==> src/rtl/edulent_mem_responder.sv <==
// 256x8 responder for the Edulent MA/MD bus with a valid/ready program loader; CPU held until loading ends.
// Read latency 1 cycle (read-first); loader backpressured by o_load_ready, which is only high in LOAD.
module edulent_mem_responder #(
    parameter int ADDR_W    = 8,
    parameter int DATA_W    = 8,
    parameter     INIT_FILE = ""
) (
    input  logic              i_clk,
    input  logic              i_rst,
    input  logic [ADDR_W-1:0] i_mem_addr,
    input  logic              i_mem_write_enable,
    input  logic [DATA_W-1:0] i_mem_data_write,
    output logic [DATA_W-1:0] o_mem_data_read,
    input  logic              i_load_valid,
    output logic              o_load_ready,
    input  logic [DATA_W-1:0] i_load_data,
    input  logic              i_load_last,
    input  logic              i_load_start,
    output logic              o_load_done,
    output logic              o_cpu_hold
);

    localparam int              DEPTH    = 1 << ADDR_W;
    localparam logic [ADDR_W-1:0] ADDR_ONE = {{(ADDR_W-1){1'b0}}, 1'b1};

    typedef enum logic {
        S_LOAD = 1'b0,
        S_RUN  = 1'b1
    } state_t;

    state_t            state_q;
    state_t            state_d;
    logic [ADDR_W-1:0] load_addr_q;
    logic [ADDR_W-1:0] load_addr_d;
    logic              load_exit;
    logic              wr_en;
    logic [ADDR_W-1:0] wr_addr;
    logic [DATA_W-1:0] wr_dat;

    logic [DATA_W-1:0] mem [0:DEPTH-1];

    // Single RAM write port shared between the loader (LOAD) and the CPU (RUN).
    always_comb begin
        state_d     = state_q;
        load_addr_d = load_addr_q;
        load_exit   = 1'b0;
        wr_en       = 1'b0;
        wr_addr     = i_mem_addr;
        wr_dat      = i_mem_data_write;
        case (state_q)
            S_LOAD: begin
                if (i_load_valid && o_load_ready) begin
                    wr_en       = 1'b1;
                    wr_addr     = load_addr_q;
                    wr_dat      = i_load_data;
                    load_addr_d = load_addr_q + ADDR_ONE;
                    if (i_load_last || (load_addr_q == '1)) begin
                        load_exit = 1'b1;
                        state_d   = S_RUN;
                    end
                end
            end
            S_RUN: begin
                wr_en = i_mem_write_enable;
                if (i_load_start) begin
                    state_d     = S_LOAD;
                    load_addr_d = '0;
                end
            end
            default: begin
                state_d     = S_LOAD;
                load_addr_d = '0;
            end
        endcase
    end

    // Ready and hold are registered from the next state so both change on the exit/re-entry edge.
    always_ff @(posedge i_clk or posedge i_rst) begin
        if (i_rst) begin
            state_q         <= S_LOAD;
            load_addr_q     <= '0;
            o_load_ready    <= 1'b0;
            o_load_done     <= 1'b0;
            o_cpu_hold      <= 1'b1;
            o_mem_data_read <= '0;
        end else begin
            state_q      <= state_d;
            load_addr_q  <= load_addr_d;
            o_load_ready <= (state_d == S_LOAD);
            o_load_done  <= load_exit;
            o_cpu_hold   <= (state_d == S_LOAD);
            if (state_q == S_RUN) begin
                o_mem_data_read <= mem[i_mem_addr];
            end
        end
    end

    always_ff @(posedge i_clk) begin
        if (wr_en) begin
            mem[wr_addr] <= wr_dat;
        end
    end

endmodule

==> config.mk <==
export PLATFORM = ihp-sg13g2
export DESIGN_NAME = edulent_mem_responder
export DESIGN_NICKNAME = d
export VERILOG_FILES = /design/src/rtl/edulent_mem_responder.sv
export SDC_FILE = /design/constraint.sdc
export NUM_CORES = 2
export LEC_CHECK = 0
export BUFFER_PORTS_ARGS = -buffer_cell sg13g2_buf_2
export CORE_ASPECT_RATIO = 1.75
export CORE_MARGIN = 20
export CORE_UTILIZATION = 39
export DETAILED_ROUTE_END_ITERATION = 8
export GPL_TIMING_DRIVEN = 0
export HOLD_SLACK_MARGIN = 0.15
export PLACE_DENSITY_LB_ADDON = 0.1
export SLEW_MARGIN = 20
export SYNTH_ARGS = -nofsm -noshare
export SYNTH_HDL_FRONTEND = slang
export SYNTH_SLANG_ARGS = --single-unit
==> constraint.sdc <==
create_clock -name i_clk -period 2.4 [get_ports i_clk]
set_clock_uncertainty 0.05 [all_clocks]
set_input_delay 0.36 -clock i_clk [delete_from_list [all_inputs] [get_ports i_clk]]
set_output_delay 0.36 -clock i_clk [all_outputs]
set_load 0.01 [all_outputs]
==> key figures <==
Die
  • Total core area: 488,000 um^2
  • Die Y: 967 um
  • Num rows: 244
  • Ports: 41
  • Chip width: 570 um
  • Tap cells: 0
  • Die Area: 551,000 um^2
  • Initial core utilization: 39.2%

Routing
  • Via Count: 88,300
  • Initial drt markers: 10,700
  • Vias per cell: 7.28
  • Post-route ant nets: 0
  • WL per Instance: 65.9 um
  • First-pass DRT Iterations: 5
  • DRC viols: 0
  • Final WL: 800 mm

Placement
  • Post-DP HPWL: 640 mm
  • Placer Congestion: 0.557
  • Buffers on Ports: 32

Worst hold path
  • Worst min path class: flip-flop to flip-flop

Power and ir drop
  • Leak Pwr: 17,800 nW
  • Comb pwr share: 13.1%
  • Flop pwr share: 54.6%
  • Net Sw Frac: 21.3%
  • PD cells: 435 nW/um^2
  • Pwr Total: 0.103 W
  • IR drop worst, VDD: 0.00910 V
  • Net Sw Power: 0.0220 W
  • P_int: 0.0809 W
  • Clock Power Share: 32.3%

Global route
  • Total GRT Usage: 18.1%
  • Largest net degree at the start of global routing: 9
  • First-pass GRT wire length: 994 mm
  • Remaining global-route overflow: 0
  • Initial antenna violation count: 50
  • Vias in the first global route: 79,600

Clock tree
  • CTS clk-pin slew, worst paths: 0.03 ns
  • CTS H-tree lvls: 6
  • Root buf cell: buf_16
  • Clock latency on the worst-skew pair: 0.46 ns
  • CTS tree: built
  • Max Buffers Root-to-Sink: 4
  • TritonCTS Buffers: 332
  • Num Clock Sinks: 2,068

Worst setup path
  • CP required: 2.66 ns
  • Critical path class: input pin to flip-flop
  • CP Max Fanout: 8
  • Critical Path End Type: flip-flop
  • Worst Setup Start Kind: input pin
  • Crit path DAT: 3.11 ns

Logic synthesis
  • Seq/Total Area, Yosys: 52.9%
  • Synth warn: 1
  • Post-synth cell types: 44
  • Mapped Cells: 8,814
  • Seq cells post-synth: 2,068
  • Cell area after synthesis: 192,000 um^2
  • Syn_area_per_cell: 21.7 um^2

STA
  • Pins over their fanout limit: 2
  • Max-slew headroom: 58.4%
  • Setup TNS: -2.34 ns
  • Minimum clock period: 2.85 ns
  • F_max: 0.351 GHz
  • Setup Viol. Count Final: 8
  • Max Slew Vio Count: 0
  • Final hold violation count: 0
  • Fin crit share: 119%
  • PnR worst setup slack: -0.448 ns
  • RSZ-0062 raised after global routing: true
  • Worst slew pin tran: 1.04 ns

Run status
  • Failing checks: max-fanout violations, negative setup slack
  • Status: complete, but fails checks

Layout
  • P&R area growth vs syn: 23.5%
  • Fraction of layout cells with a size suffix above 1: 19.9%
  • Layout Utilization: 48.5%
  • Layout net count: 12,100

Job
  • Max_cap viols: 0
repair_timing:
action | 4_1_cts | 5_1_grt
endpoints found under the hold margin | 15 | 0
pin swaps | 97 | 80
setup buffers | 107 | 88
gates resized for setup | 886 | 144
hold buffers | 4 | 0
endpoints found under the setup margin | 1953 | 550
path summary, 6_finish.rpt:
path	startpoint	end	slack, ns	cells after the start
max	i_mem_addr[3]	o_mem_data_read[1]	-0.45	17
min	mem[208][1]	mem[208][1]	0.25	2
max reg2reg	state_q	mem[245][6]	0.04	17
min reg2reg	mem[208][1]	mem[208][1]	0.25	2
max in group asynchronous	i_rst	load_addr_q[1]	0.85	5
min in group asynchronous	i_rst	o_mem_data_read[6]	0.70	3
registers in the layout, summed over array words and instances (netlist names):
signal / flops
load_addr_q: 8
state_q: 1
o_mem_data_read: 8
mem: 2048
o_cpu_hold: 1
o_load_done: 1
o_load_ready: 1
critical path, stage by stage:
cell      delay [ns]
buf_2           0.08
buf_8           0.08
buf_4           0.16
buf_16          0.12
buf_8           0.13
buf_8           0.13
buf_8           0.15
buf_8           0.13
buf_8           0.16
buf_8           0.14
buf_8           0.15
buf_8           0.13
buf_8           0.15
a21oi_2         0.09
a22oi_1         0.25
nand4_1         0.43
a221oi_1        0.22
kinds of logic after synthesis:
kind of cell	Yosys count	synth area share (%)
simple gates	2714	11.2
compound gates	2339	11.9
flops	2068	52.9
buf+inv	1073	12.8
mux	615	11.3
xor+xnor	4	0.0303
other cells	1	0.00379
power groups by stage:
stage | sequential (W) | clock, W | combinational (W)
6_report | 0.0562 | 0.0332 | 0.0135
5_1_grt | 0.0565 | 0.0340 | 0.0142
4_1_cts | 0.0561 | 0.0328 | 0.0131
3_5_place_dp | 0.0565 | 0 | 0.0125
3_3_place_gp | 0.0563 | 0 | 0.0114
2_1_floorplan | 0.0557 | 0 | 0.00716
stage by stage:
stage                     worst slack (ns)  cells  hold slack (ns)  instance area [um^2]
after floorplan                      0.660  10900            0.229                206000
after global placement               -1.09  10900            0.240                207000
after detailed placement             -4.18  11600            0.243                212000
after CTS                           -0.101  12100            0.208                235000
after global routing                -0.118  12100            0.230                237000
final                               -0.448  12100            0.250                237000
Yosys cell counts (all sizes together):
library cell  instances  area share [%]
nor2               2359             9.4
a21oi              2098              11
dfrbpq             2068              53
buf                1057              13
mux4                523              10
o21ai               115            0.54
nand2               100            0.44
mux2                 92            0.87
nand2b               91            0.43
a22oi                76            0.43
a221oi               42            0.32
nand3                41            0.19
and2                 31            0.15
nor3                 28            0.14
inv                  16           0.066
nand4                16           0.091
nor2b                15           0.071
or2                   9           0.043
a21o                  8           0.054
nor4                  7           0.045
nand3b                6           0.040
or4                   5           0.038
and4                  3           0.023
and3                  2           0.013
xnor2                 2           0.015
xor2                  2           0.015
or3                   1          0.0066
tiehi                 1          0.0038
layout by cell type, fill, tap and decap left out, types with 90 or more instances in the layout:
cell type / n
nor2_1: 2097
dfrbpq_1: 2067
tiehi: 2048
a21oi_1: 1876
buf_16: 693
buf_8: 540
mux4_1: 523
buf_1: 462
buf_2: 433
nor2_2: 262
a21oi_2: 222
buf_4: 193
o21ai_1: 115
nand2b_1: 90
layout make-up:
type	instances	area [um^2]
clock inverters	1	10.9
repair buffers	918	12000
inverters	16	127
clock buffers	353	16000
plain buffers	1054	26300
multi-input cells	5672	66000
flip-flops and latches	2068	101000
fillers	27000	252000
diodes	10	54.4
tie cells	2048	14900
per-layer routing:
layer | vias to the layer above | track usage, % | wire length, um
Metal4 | 373 | 8.18 | 134000
Metal5 | - | 0.202 | 5100
Metal2 | 44500 | 43.1 | 373000
Metal3 | 6145 | 23.4 | 287000
Metal1 | 37400 | - | -
Power figures use the tool's default switching activity.
